### src/rtl/tdm_demux4_if.sv
// Link-side bundle for the 4-channel TDM demultiplexer.
// DEMUX_PARITY_EN adds in_parity / parity_err to the bundle.
interface tdm_demux4_if #(
    parameter int WIDTH = 8
);
    logic                 in_valid;
    logic [WIDTH-1:0]     in_data;
    logic                 in_sync;
    logic [4*WIDTH-1:0]   out_bus;
    logic [3:0]           out_valid;
    logic                 frame_done;
    logic                 sync_err;
    logic [1:0]           slot;
    logic                 locked;
`ifdef DEMUX_PARITY_EN
    logic                 in_parity;
    logic                 parity_err;

    modport master (
        output in_valid, in_data, in_sync, in_parity,
        input  out_bus, out_valid, frame_done, sync_err, slot, locked, parity_err
    );
    modport slave (
        input  in_valid, in_data, in_sync, in_parity,
        output out_bus, out_valid, frame_done, sync_err, slot, locked, parity_err
    );
`else
    modport master (
        output in_valid, in_data, in_sync,
        input  out_bus, out_valid, frame_done, sync_err, slot, locked
    );
    modport slave (
        input  in_valid, in_data, in_sync,
        output out_bus, out_valid, frame_done, sync_err, slot, locked
    );
`endif
endinterface

### src/rtl/tdm_demux4.sv
// Four-channel TDM demultiplexer: steers framed beats into registered channels.
// Optional even-parity checking on each beat is enabled by DEMUX_PARITY_EN.
module tdm_demux4 #(
    parameter int WIDTH = 8
) (
    input  logic         clk,
    input  logic         rst_n,
    tdm_demux4_if.slave  bus
);
    typedef enum logic {
        ST_IDLE = 1'b0,
        ST_RUN  = 1'b1
    } state_t;

    state_t           r_state, w_state_next;
    logic [1:0]       r_slot, w_slot_next;
    logic [3:0]       r_out_valid, w_out_valid_next;
    logic             r_frame_done, w_frame_done_next;
    logic             r_sync_err, w_sync_err_next;
    logic [WIDTH-1:0] r_ch [4];

    logic             w_capture;
    logic [1:0]       w_cap_ch;
    logic             w_parity_ok;
    logic             w_write;

`ifdef DEMUX_PARITY_EN
    logic             r_parity_err;

    assign w_parity_ok = ((^bus.in_data) == bus.in_parity);

    always_ff @(posedge clk) begin
        if (!rst_n) r_parity_err <= 1'b0;
        else        r_parity_err <= w_capture & ~w_parity_ok;
    end
    assign bus.parity_err = r_parity_err;
`else
    assign w_parity_ok = 1'b1;
`endif

    // A bad-parity beat still moves the slot/sync machinery; it just isn't written.
    assign w_write          = w_capture & w_parity_ok;
    assign w_out_valid_next = w_write ? (4'b0001 << w_cap_ch) : 4'b0000;

    always_comb begin
        w_state_next      = r_state;
        w_slot_next       = r_slot;
        w_capture         = 1'b0;
        w_cap_ch          = 2'd0;
        w_frame_done_next = 1'b0;
        w_sync_err_next   = 1'b0;
        if (bus.in_valid) begin
            case (r_state)
                ST_IDLE: begin
                    if (bus.in_sync) begin
                        w_capture    = 1'b1;
                        w_slot_next  = 2'd1;
                        w_state_next = ST_RUN;
                    end
                end
                default: begin
                    if (r_slot == 2'd0) begin
                        if (bus.in_sync) begin
                            w_capture   = 1'b1;
                            w_slot_next = 2'd1;
                        end else begin
                            w_sync_err_next = 1'b1;
                            w_slot_next     = 2'd0;
                            w_state_next    = ST_IDLE;
                        end
                    end else if (!bus.in_sync) begin
                        w_capture         = 1'b1;
                        w_cap_ch          = r_slot;
                        w_slot_next       = r_slot + 2'd1;
                        w_frame_done_next = (r_slot == 2'd3);
                    end else begin
                        // Early sync: restart the frame on this beat as slot 0.
                        w_sync_err_next = 1'b1;
                        w_capture       = 1'b1;
                        w_slot_next     = 2'd1;
                    end
                end
            endcase
        end
    end

    always_ff @(posedge clk) begin
        if (!rst_n) begin
            r_state      <= ST_IDLE;
            r_slot       <= 2'd0;
            r_out_valid  <= 4'b0000;
            r_frame_done <= 1'b0;
            r_sync_err   <= 1'b0;
        end else begin
            r_state      <= w_state_next;
            r_slot       <= w_slot_next;
            r_out_valid  <= w_out_valid_next;
            r_frame_done <= w_frame_done_next;
            r_sync_err   <= w_sync_err_next;
        end
    end

    genvar gi;
    generate
        for (gi = 0; gi < 4; gi++) begin : g_ch
            always_ff @(posedge clk) begin
                if (!rst_n)
                    r_ch[gi] <= '0;
                else if (w_write && (w_cap_ch == 2'(gi)))
                    r_ch[gi] <= bus.in_data;
            end
            assign bus.out_bus[gi*WIDTH +: WIDTH] = r_ch[gi];
        end
    endgenerate

    assign bus.out_valid  = r_out_valid;
    assign bus.frame_done = r_frame_done;
    assign bus.sync_err   = r_sync_err;
    assign bus.slot       = r_slot;
    assign bus.locked     = (r_state == ST_RUN);
endmodule

### src/flat_wrapper.sv
// flat-port wrapper written by rule: the top's interface ports become plain ports
module tdm_demux4_flat 
#(
    parameter int WIDTH = 8
)
  (clk, rst_n, bus_in_valid, bus_in_data, bus_in_sync, bus_out_bus, bus_out_valid, bus_frame_done, bus_sync_err, bus_slot, bus_locked);
  tdm_demux4_if #(.WIDTH(WIDTH)) bus_i ();
  input  logic clk;
  input  logic rst_n;
  input wire logic [$bits(bus_i.in_valid)-1:0] bus_in_valid;
  input wire logic [$bits(bus_i.in_data)-1:0] bus_in_data;
  input wire logic [$bits(bus_i.in_sync)-1:0] bus_in_sync;
  output wire logic [$bits(bus_i.out_bus)-1:0] bus_out_bus;
  output wire logic [$bits(bus_i.out_valid)-1:0] bus_out_valid;
  output wire logic [$bits(bus_i.frame_done)-1:0] bus_frame_done;
  output wire logic [$bits(bus_i.sync_err)-1:0] bus_sync_err;
  output wire logic [$bits(bus_i.slot)-1:0] bus_slot;
  output wire logic [$bits(bus_i.locked)-1:0] bus_locked;
  assign bus_i.in_valid = bus_in_valid;
  assign bus_i.in_data = bus_in_data;
  assign bus_i.in_sync = bus_in_sync;
  assign bus_out_bus = bus_i.out_bus;
  assign bus_out_valid = bus_i.out_valid;
  assign bus_frame_done = bus_i.frame_done;
  assign bus_sync_err = bus_i.sync_err;
  assign bus_slot = bus_i.slot;
  assign bus_locked = bus_i.locked;
  tdm_demux4 #(.WIDTH(WIDTH)) u_core (.clk(clk), .rst_n(rst_n), .bus(bus_i));
endmodule
### config.mk
export PLATFORM = ihp-sg13g2
export DESIGN_NAME = tdm_demux4_flat
export DESIGN_NICKNAME = d
export VERILOG_FILES = /design/src/rtl/tdm_demux4_if.sv /design/src/rtl/tdm_demux4.sv /design/src/flat_wrapper.sv
export SDC_FILE = /design/constraint.sdc
export NUM_CORES = 1
export LEC_CHECK = 0
export CORE_UTILIZATION = 45
export CTS_CLUSTER_SIZE = 7
export DETAILED_ROUTE_END_ITERATION = 8
export DONT_BUFFER_PORTS = 1
export GPL_TIMING_DRIVEN = 0
export PLACE_DENSITY = 0.64
export SYNTH_ARGS = -nofsm -noshare
export SYNTH_HDL_FRONTEND = slang
export SYNTH_SLANG_ARGS = --single-unit
### constraint.sdc
create_clock -name clk -period 1.2 [get_ports clk]
set_input_delay 0.12 -clock clk [delete_from_list [all_inputs] [get_ports clk]]
set_output_delay 0.12 -clock clk [all_outputs]
set_load 0.05 [all_outputs]
==> impl_metrics.ini, run 1 <==
[yosys]
post_synth_main_area_contributors = dfrbpq_1 61%, mux2_1 13%, and2_1 6.6%
post_synth_num_cell_types = 22
yosysWarningCount = 1
synth.ff_latch_count = 41
synth.top_cell.area_share_pct = 61.19
synth.cell_area_um2 = 3282
netlist_instances = 151
synth_seq_area_share_pct = 61.19
synth.largest_area_cell = dfrbpq_1
avg_synthesized_cell_area_um2 = 21.74

[layout]
highest_count_cells_in_the_layout_ignoring_fill_and_taps = 41 x tiehi, 38 x dfrbpq_1, 24 x and2_1, 24 x mux2_1, 18 x inv_1
flow.area_growth_from_synthesis_pct = 24.60
num_antenna_cells = 0
drive_gt1_share_pct = 12.55
layout.filler_cells = 390
layout.cells.most_common = tiehi
final_cell_count_no_fill = 231
finalInstanceArea_um2 = 4090
layout.nets = 238

[timing]
slew_viol_final = 0
max_fanout_violation_count = 0
timing.slew.headroom_pct = 89.21
finalHoldViolations = 0
min_period_ps = 1156
finalWorstSetupSlack_ps = 43.90
fmaxAchievable_mhz = 865.0
clock_skew_ps = 4.034
fin_crit_sh_pct = 96.34
timing.final.setup_violations = 0
setup_tns_ps = 0
slew_at_the_pin_closest_to_its_max_slew_limit_ps = 270.6
unrepaired_setup_endpoints_after_global_routing = false

[grt]
grt_max_degree = 9
first_global_vias = 1262
grt_remaining_overflow = 0
first_pass_grt_wire_length_um = 9612
grt_antenna_before_repair = 0
global_route_total_usage_across_every_layer_pct = 6.542

[clock_tree]
tritoncts = built
cts-htree-levels = 3
clock-root-buffer = buf_4
worst_setup_hold_path_clk_slew_ps = 50
later_pin_clock_latency_in_the_skew_report_ps = 230
ctsLongestPathBuffers = 2
numClockSinks = 41
numCtsBuffers = 9

[worst_setup_path]
timing.critical_path.arrival_ps = 1270
setup.worst_path.class = register to register
critical_path_source_type = register
worstPathMaxFanout = 8
endpoint_kind = register
critical_path_required_ps = 1310

[routing]
routed_wl_um = 6654
drtPass1Iterations = 4
drtAntennaViolNets = 0
vias = 1242
route.detailed.vias_per_inst = 5.377
drcViolationCount = 0
drt_iter0_drc = 43
avgRoutedWirePerCell_um = 28.81

[power_and_ir_drop]
leak_pwr_uw = 0.2058
vdd_ir_drop_max_uv = 8276
power_density_nw_per_um2 = 646.4

[placement]
post_dp_cell_area_um2 = 3631
post_place_setup_slack_ps = -275.9
number_of_buffers_added_on_ports = 0
dpl.hpwl_um = 4855
gp_routability_congestion = 0.4967
placed_cells = 199

[floorplanning]
boundaryPins = 53
fp.coreArea_um2 = 7065
tap_cells = 0
num_rows = 22
floorplan.initialDensity_pct = 46.46
die_area_um2 = 14500
die_y_um = 120.4
die_x_um = 120.4

[job]
maxCapViolations = 0

[min_path]
holdCritPathClass = input port to register

[outcome]
outcome = finished, final reports clean
kinds of logic (layout without fill, tap and decap cells):
family / count (synthesis) / in the layout / synth area share, %
compound gates: 14 / 14 / 3.924
xor+xnor: 1 / 1 / 0.4422
buf+inv: 22 / 62 / 6.247
flops: 41 / 41 / 61.19
mux: 24 / 24 / 13.27
other cells: 1 / 41 / 0.2211
simple gates: 48 / 48 / 14.70
metrics by stage:
step	power, µW	util, %	hold slack (ps)
finish	2644	57.88	22.98
floorplan	1990	-	222.7
CTS	2634	55.34	0.1796
global placement	2005	50.57	232.7
detailed placement	2013	51.39	237.3
global route	2732	57.88	0.1763
synthesized netlist by cell type (all sizes together):
cell type  number
dfrbpq         41
and2           24
mux2           24
inv            13
nand3          10
o21ai          10
buf             9
nand2           4
nor4            4
a21oi           3
nor2b           2
a22oi           1
nand2b          1
nor3            1
or2             1
or4             1
tiehi           1
xor2            1
worst max-delay path, cell delays in order, from the launching register on:
cell	delay [ps]
dfrbpq_2	290
nand2_2	120
buf_4	110
nor4_2	150
buf_8	120
buf_8	90
mux2_1	160
worst paths after layout:
| path | startpoint | endpoint | slack, ps | depth (start not counted) |
|---|---|---|---|---|
| worst min register to register | u_core.bus.slot[0] | u_core.bus.slot[0] | 430 | 2 |
| worst max-delay path | u_core.bus.locked | u_core.r_ch[0][11] | 40 | 6 |
| worst min-delay path | bus_in_sync | u_core.bus.slot[0] | 20 | 2 |
| worst max register to register | u_core.bus.locked | u_core.r_ch[0][11] | 40 | 6 |
sequential cells by signal, indices dropped and copies added, names as in the netlist:
register / flops
u_core.bus.frame_done: 1
u_core.bus.locked: 1
u_core.bus.out_valid: 4
u_core.bus.slot: 2
u_core.bus.sync_err: 1
u_core.r_ch: 32
where the power goes:
part | total (µW) | switching [µW] | internal, µW
clock network | 616 | 323 | 293
registers | 1920 | 50.1 | 1870
logic | 106 | 58.6 | 47.3
total | 2640 | 432 | 2210
timing repair:
item	4_1_cts	5_1_grt
setup endpoints to repair	24	20
pin swaps	1	1
endpoints found under the hold margin	6	19
setup buffers	1	1
hold buffers	5	9
resized for setup	8	4
per-layer routing:
metal	track usage (%)	wire length (µm)	part of all wire, %
Metal5	0	0	0
Metal4	0	80	1.2
Metal3	10.56	3069	46
Metal2	16.27	3503	53
final cells by class:
| type | instances | area [µm²] | share of cell area [%] |
|---|---|---|---|
| Sequential cell | 41 | 2014 | 49.25 |
| Multi-Input combinational cell | 87 | 1061 | 25.95 |
| Timing Repair Buffer | 24 | 339.3 | 8.296 |
| Tie cell | 41 | 297.6 | 7.276 |
| Buffer | 9 | 134.3 | 3.283 |
| Clock buffer | 9 | 130.6 | 3.194 |
| Inverter | 13 | 74.39 | 1.819 |
| Clock inverter | 7 | 38.10 | 0.9317 |
Power figures use the tool's default switching activity.
==> inputs of run 2 (changes only) <==
--- a/config.mk
+++ b/config.mk
@@ -6,4 +6,7 @@
 export NUM_CORES = 1
 export LEC_CHECK = 0
+export ABC_AREA = 1
+export CELL_PAD_IN_SITES_DETAIL_PLACEMENT = 0
+export CELL_PAD_IN_SITES_GLOBAL_PLACEMENT = 1
 export CORE_UTILIZATION = 45
 export CTS_CLUSTER_SIZE = 7
@@ -11,5 +14,5 @@
 export DONT_BUFFER_PORTS = 1
 export GPL_TIMING_DRIVEN = 0
-export PLACE_DENSITY = 0.64
+export PLACE_DENSITY = 0.77
 export SYNTH_ARGS = -nofsm -noshare
 export SYNTH_HDL_FRONTEND = slang
==> constraint.sdc (replaced) <==
create_clock -name clk -period 1.2 [get_ports clk]
set_input_delay 0.24 -clock clk [delete_from_list [all_inputs] [get_ports clk]]
set_output_delay 0.24 -clock clk [all_outputs]
set_load 0.05 [all_outputs]
==> run 2 against run 1 <==
  * Worst hold slack better by 89 ps
  * Register-to-register slack about the same
  * Flip-flop and latch count unchanged
  * Via count increased by 4.1%
  * Global-route usage down 0.15 points
==> impl_metrics.ini, run 2 <==
[worst_setup_path]
ff2ff_path_depth = 8
critical_path_source_type = register
ff2ff_setup_slack_ps = 40
critical_path.reg2reg.endpoint = u_core.r_ch[1][14]
path_delay_family = simple AND/OR/NAND/NOR gates
crit_path_cell_trace = nand3_1, buf_1, nor2_2, nand2_2, buf_8, buf_1, nand3_1, o21ai_1
r2r_start = u_core.bus.slot[1]
critical_path_required_ps = 1310
timing.critical_path.arrival_ps = 1270
worstPathMaxFanout = 8
cp_num_buf_inv = 3
endpoint_kind = register
setup.worst_path.class = register to register
critical-path-slowest-cell = dfrbpq_2
max_stage_delay_ps = 310

[timing]
fin_crit_sh_pct = 96.77
finalHoldViolations = 0
fmaxAchievable_mhz = 861.1
clock_skew_ps = 3.928
slew_at_the_pin_closest_to_its_max_slew_limit_ps = 254.6
slew_viol_final = 0
min_period_ps = 1161
max_fanout_violation_count = 0
finalHoldWorstSlack_ps = 112.1
timing.final.setup_violations = 0
timing.slew.headroom_pct = 89.85
setup_tns_ps = 0

[yosys]
post_synth_main_area_contributors = dfrbpq_1 65%, nand3_1 7.9%, o21ai_1 7.6%
synth.largest_area_cell = dfrbpq_1
synth.top_cells.by_count = 41 x dfrbpq_1, 32 x nand2_1, 27 x nand3_1
yosysWarningCount = 1
synth.top_cell.area_share_pct = 64.93
post_synth_num_cell_types = 19
yosys.cell_count.top_type = dfrbpq_1
avg_synthesized_cell_area_um2 = 18.31
synth_seq_area_share_pct = 64.93
synthFlopType = dfrbpq_1
synth.cell_area_um2 = 3094
synth.ff_latch_count = 41
netlist_instances = 169

[layout]
drive_gt1_share_pct = 15.48
highest_count_cells_in_the_layout_ignoring_fill_and_taps = 41 x tiehi, 38 x dfrbpq_1, 31 x nand2_1
layout.cells.most_common = tiehi
num_antenna_cells = 0
register_with_the_most_flip_flops = u_core.r_ch
final_cell_count_no_fill = 239
largest_register_ffs = 32
final_core_util_pct = 57.39
layout.nets = 246
flow.area_growth_from_synthesis_pct = 21.58

[floorplanning]
tap_cells = 0
num_rows = 21
boundaryPins = 53
floorplan.initialDensity_pct = 47.20
fp.coreArea_um2 = 6554
die_area_um2 = 13900
die_y_um = 117.9
die_x_um = 117.9

[routing]
drtAntennaViolNets = 0
vias = 1293
drtPass1Iterations = 4
drt_iter0_drc = 79
drcViolationCount = 0
route.detailed.vias_per_inst = 5.410
routed_wl_um = 6235
avgRoutedWirePerCell_um = 26.09

[grt]
grt_max_degree = 9
first_global_vias = 1261
grt_antenna_before_repair = 0
grt_remaining_overflow = 0
first_pass_grt_wire_length_um = 9302
global_route_total_usage_across_every_layer_pct = 6.395

[min_path]
holdCritPathClass = input port to register
hold-path-cell-count = 2
timing.hold.worst.start = bus_in_data[6]
hold_path_end = u_core.r_ch[0][6]

[placement]
placed_cells = 217
dpl.hpwl_um = 4927
number_of_buffers_added_on_ports = 0
gp_routability_congestion = 0.5004

[clock_tree]
tritoncts = built
cts-htree-levels = 3
later_pin_clock_latency_in_the_skew_report_ps = 230
hold_bufs_at_cts = 0
numCtsBuffers = 9
clock-root-buffer = buf_4
worst_setup_hold_path_clk_slew_ps = 50
ctsLongestPathBuffers = 2
numClockSinks = 41

[power_and_ir_drop]
vdd_ir_drop_max_uv = 4552
power_density_nw_per_um2 = 693.0
leak_pwr_uw = 0.1900

[job]
maxCapViolations = 0

[outcome]
outcome = finished, final reports clean
run 2: cell count changes after synthesis, moves of 4 or more:
cell,previous run,this run
nand2_1,3,32
inv_1,13,17
mux2_1,24,0
nor2_1,0,6
o21ai_1,10,26
and2_1,24,0
nand3_1,10,27
run 2: worst max path at each step:
stage                     cells after the start  slack [ps]               start            endpoint
after floorplan                               7         130   u_core.bus.locked  u_core.r_ch[0][14]
after global placement                        5         -40  u_core.bus.slot[1]  u_core.r_ch[1][12]
after detailed placement                      7        -300  u_core.bus.slot[1]   u_core.r_ch[1][9]
after CTS                                     7           7  u_core.bus.slot[0]  u_core.r_ch[0][15]
after global routing                          8         -40  u_core.bus.slot[1]  u_core.r_ch[1][14]
final                                         8          40  u_core.bus.slot[1]  u_core.r_ch[1][14]
run 2: cell families after synthesis:
| family | share of synthesized area, % |
|---|---|
| AOI/OAI and AO/OA | 8.680 |
| buffers and inverters | 6.217 |
| DFF | 64.93 |
| other | 0.2346 |
| and+or+nand+nor | 19.94 |
run 2: what timing repair did:
item,CTS,global route
gates resized for setup,11,14
pin swaps,1,6
setup buffers,1,6
setup endpoints to repair,33,24
run 2: final cells by class:
class | count | area [µm²]
timing repair buffer | 15 | 196.0
inverter | 19 | 114.3
tie | 41 | 297.6
fill | 359 | 2792
sequential | 41 | 2014
clock inverter | 7 | 38.10
buffer | 5 | 67.13
multi-input combinational | 102 | 903.6
clock buffer | 9 | 130.6
run 2: metrics by stage:
step                cell area, µm²  total power [µW]  setup WS [ps]
floorplan                     3384              1991          131.3
global placement              3384              2008         -41.19
detailed placement            3442              2014         -303.4
CTS                           3645              2620          7.449
global route                  3761              2700         -35.44
finish                        3761              2606          38.75
run 2: worst register-to-register path, stage delays in order, from the launching register on:
cell and delay (ps):
dfrbpq_2 310, nand3_1 160, buf_1 110, nor2_2 70
nand2_2 90, buf_8 110, buf_1 90, nand3_1 50
o21ai_1 60
run 2: power by group:
group          switching (µW)  total (µW)  internal, µW
combinational            58.3        81.6          23.3
clock                     312         605           293
sequential               47.9        1920          1870
total                     418        2610          2190
run 2: routing by layer:
metal   routed length [µm]  GRT usage [%]  vias up
Metal5                   0              0        -
Metal3                2483          9.126       26
Metal4                 170              0        0
Metal1                   -              -      686
Metal2                3582          17.53      581
==> inputs of run 3 (changes only) <==
- clock period: 1.2 -> 1.4 ns (I/O delays scaled with it)
==> run 3 against run 2 <==
  * Global-route usage barely moved
  * Flip-flop and latch count did not move
  * First-iteration DRC count is 24% lower
  * Fmax fell by 8.8%
  * Via count shrank 1.0%
  * Sequential power decreased by 15%
  * Wire length is 2.6% lower
  * Worst setup slack gained 88 ps
  * Clock skew is 0.87 ps higher
  * Die area stayed put
  * Register-to-register slack better by 90 ps
  * Critical path depth shrank 1
  * Largest cell class unchanged
  * Largest power group unchanged
  * Highest routed layer unchanged
==> impl_metrics.ini, run 3 (synthesis gave the netlist of run 2 again) <==
[floorplanning]
fp.coreArea_um2 = 6554
die_area_um2 = 13900
boundaryPins = 53
die_x_um = 117.9
floorplan.initialDensity_pct = 47.20
tap_cells = 0
num_rows = 21
die_y_um = 117.9

[worst_setup_path]
endpoint_kind = register
critical_path_required_ps = 1490
cp_num_buf_inv = 3
critical-path-slowest-cell = dfrbpq_2
path_delay_family = simple AND/OR/NAND/NOR gates
setup.worst_path.class = register to register
timing.critical_path.arrival_ps = 1370
crit_path_cell_trace = nand3_1, nor2_1, nand2_2, buf_2, buf_4, buf_2, o21ai_1
worstPathMaxFanout = 8
cp_num_cells = 7
critical_path_source_type = register
critPathMostFrequentCell = buf_2
max_stage_delay_ps = 300
ff2ff_path_depth = 7

[job]
maxCapViolations = 0

[clock_tree]
clock-root-buffer = buf_4
numCtsBuffers = 9
tritoncts = built
hold_bufs_at_cts = 0
later_pin_clock_latency_in_the_skew_report_ps = 230
worst_setup_hold_path_clk_slew_ps = 50
cts-htree-levels = 3
ctsLongestPathBuffers = 2
numClockSinks = 41
cts_setup_buffers = 0

[placement]
placed_cells = 217
number_of_buffers_added_on_ports = 0
dpl.hpwl_um = 4927
post_place_setup_slack_ps = -103.4
gp_routability_congestion = 0.5004

[layout]
num_antenna_cells = 0
layout.nets = 240
register_with_the_most_flip_flops = u_core.r_ch
final_cell_count_no_fill = 233
largest_register_ffs = 32
layout.filler_cells = 372
flow.area_growth_from_synthesis_pct = 17.18
final_core_util_pct = 55.32
multiInputGateArea_um2 = 889.1
layout.cells.most_common = tiehi
total_area_of_sequential_cells_um2 = 2014
highest_count_cells_in_the_layout_ignoring_fill_and_taps = 41 x tiehi, 38 x dfrbpq_1, 32 x nand2_1
drive_gt1_share_pct = 12.45

[routing]
avgRoutedWirePerCell_um = 26.06
vias = 1280
routed_wl_um = 6072
drcViolationCount = 0
route.detailed.vias_per_inst = 5.494
drtPass1Iterations = 4
drtAntennaViolNets = 0
drt_iter0_drc = 60

[timing]
slew_viol_final = 0
clock_skew_ps = 4.798
timing.final.setup_violations = 0
slew_at_the_pin_closest_to_its_max_slew_limit_ps = 332.8
finalHoldWorstSlack_ps = 152.6
unrepaired_setup_endpoints_after_global_routing = false
finalHoldViolations = 0
finalWorstSetupSlack_ps = 126.7
min_period_ps = 1273
fin_crit_sh_pct = 90.95
timing.slew.headroom_pct = 86.73
max_fanout_violation_count = 0
fmaxAchievable_mhz = 785.4

[power_and_ir_drop]
p_sw_uw = 356.4
share_clk_of_total_power_pct = 23.2
combinationalPowerShare_pct = 2.9
sequential_share_of_power_pct = 73.8
vdd_ir_drop_max_uv = 3908
finalPower_uw = 2229
power.switching_fraction_pct = 15.99
p_int_uw = 1872
leak_pwr_uw = 0.1943
power_density_nw_per_um2 = 614.8

[min_path]
holdCritPathClass = input port to register
hold-path-cell-count = 2

[outcome]
outcome = finished, final reports clean

[grt]
grt_antenna_before_repair = 0
first_pass_grt_wire_length_um = 9230
first_global_vias = 1250
grt_max_degree = 9
grt_remaining_overflow = 0
global_route_total_usage_across_every_layer_pct = 6.365
[run 3: cell type report]
cell class,instances,share of cell area (%)
Multi-Input combinational cell,102,24.52
Timing Repair Buffer,8,1.752
Tie cell,41,8.208
Clock inverter,7,1.051
Inverter,19,3.053
Sequential cell,41,55.56
Buffer,6,2.252
Clock buffer,9,3.604
[run 3: per-layer routing]
metal / up-vias / global-route usage (%) / wire [µm]
Metal1: 669 / - / -
Metal2: 585 / 17.43 / 3495
Metal3: 26 / 9.100 / 2464
Metal4: 0 / 0 / 112
Metal5: - / 0 / 0
[run 3: repair_timing]
item / in CTS / in global routing
resized for setup: 3 / 4
endpoints found under the setup margin: 20 / 15
pin swaps: 0 / 1
[run 3: worst register-to-register path, delay by kind of cell, from the launching register on]
kind | cells | stage delay (ps)
AO/OA/AOI/OAI | 1 | 110
buffers and inverters | 3 | 350
flip-flops | 1 | 300
AND/OR/NAND/NOR | 3 | 390
[run 3: final timing paths]
kind | startpoint | end | slack [ps]
setup / recovery | u_core.bus.slot[1] | u_core.r_ch[1][9] | 130
hold / removal | bus_in_data[6] | u_core.r_ch[0][6] | 150
setup reg to reg | u_core.bus.slot[1] | u_core.r_ch[1][9] | 130
hold reg to reg | u_core.bus.locked | u_core.bus.sync_err | 410
[run 3: per-stage QoR]
step / TNS [ps] / instance area, µm²
4_1_cts: 0 / 3616
5_1_grt: 0 / 3625
3_5_place_dp: -1211 / 3442
2_1_floorplan: 0 / 3384
3_3_place_gp: 0 / 3384
6_report: 0 / 3625
[run 3: power groups by stage]
| stage | combinational [µW] | clock, µW | sequential [µW] |
|---|---|---|---|
| after floorplan | 47.2 | 0 | 1660 |
| after global placement | 56.7 | 0 | 1660 |
| after detailed placement | 61.8 | 0 | 1660 |
| after CTS | 62.0 | 537 | 1650 |
| after global routing | 74.5 | 590 | 1640 |
| final | 65.6 | 518 | 1640 |
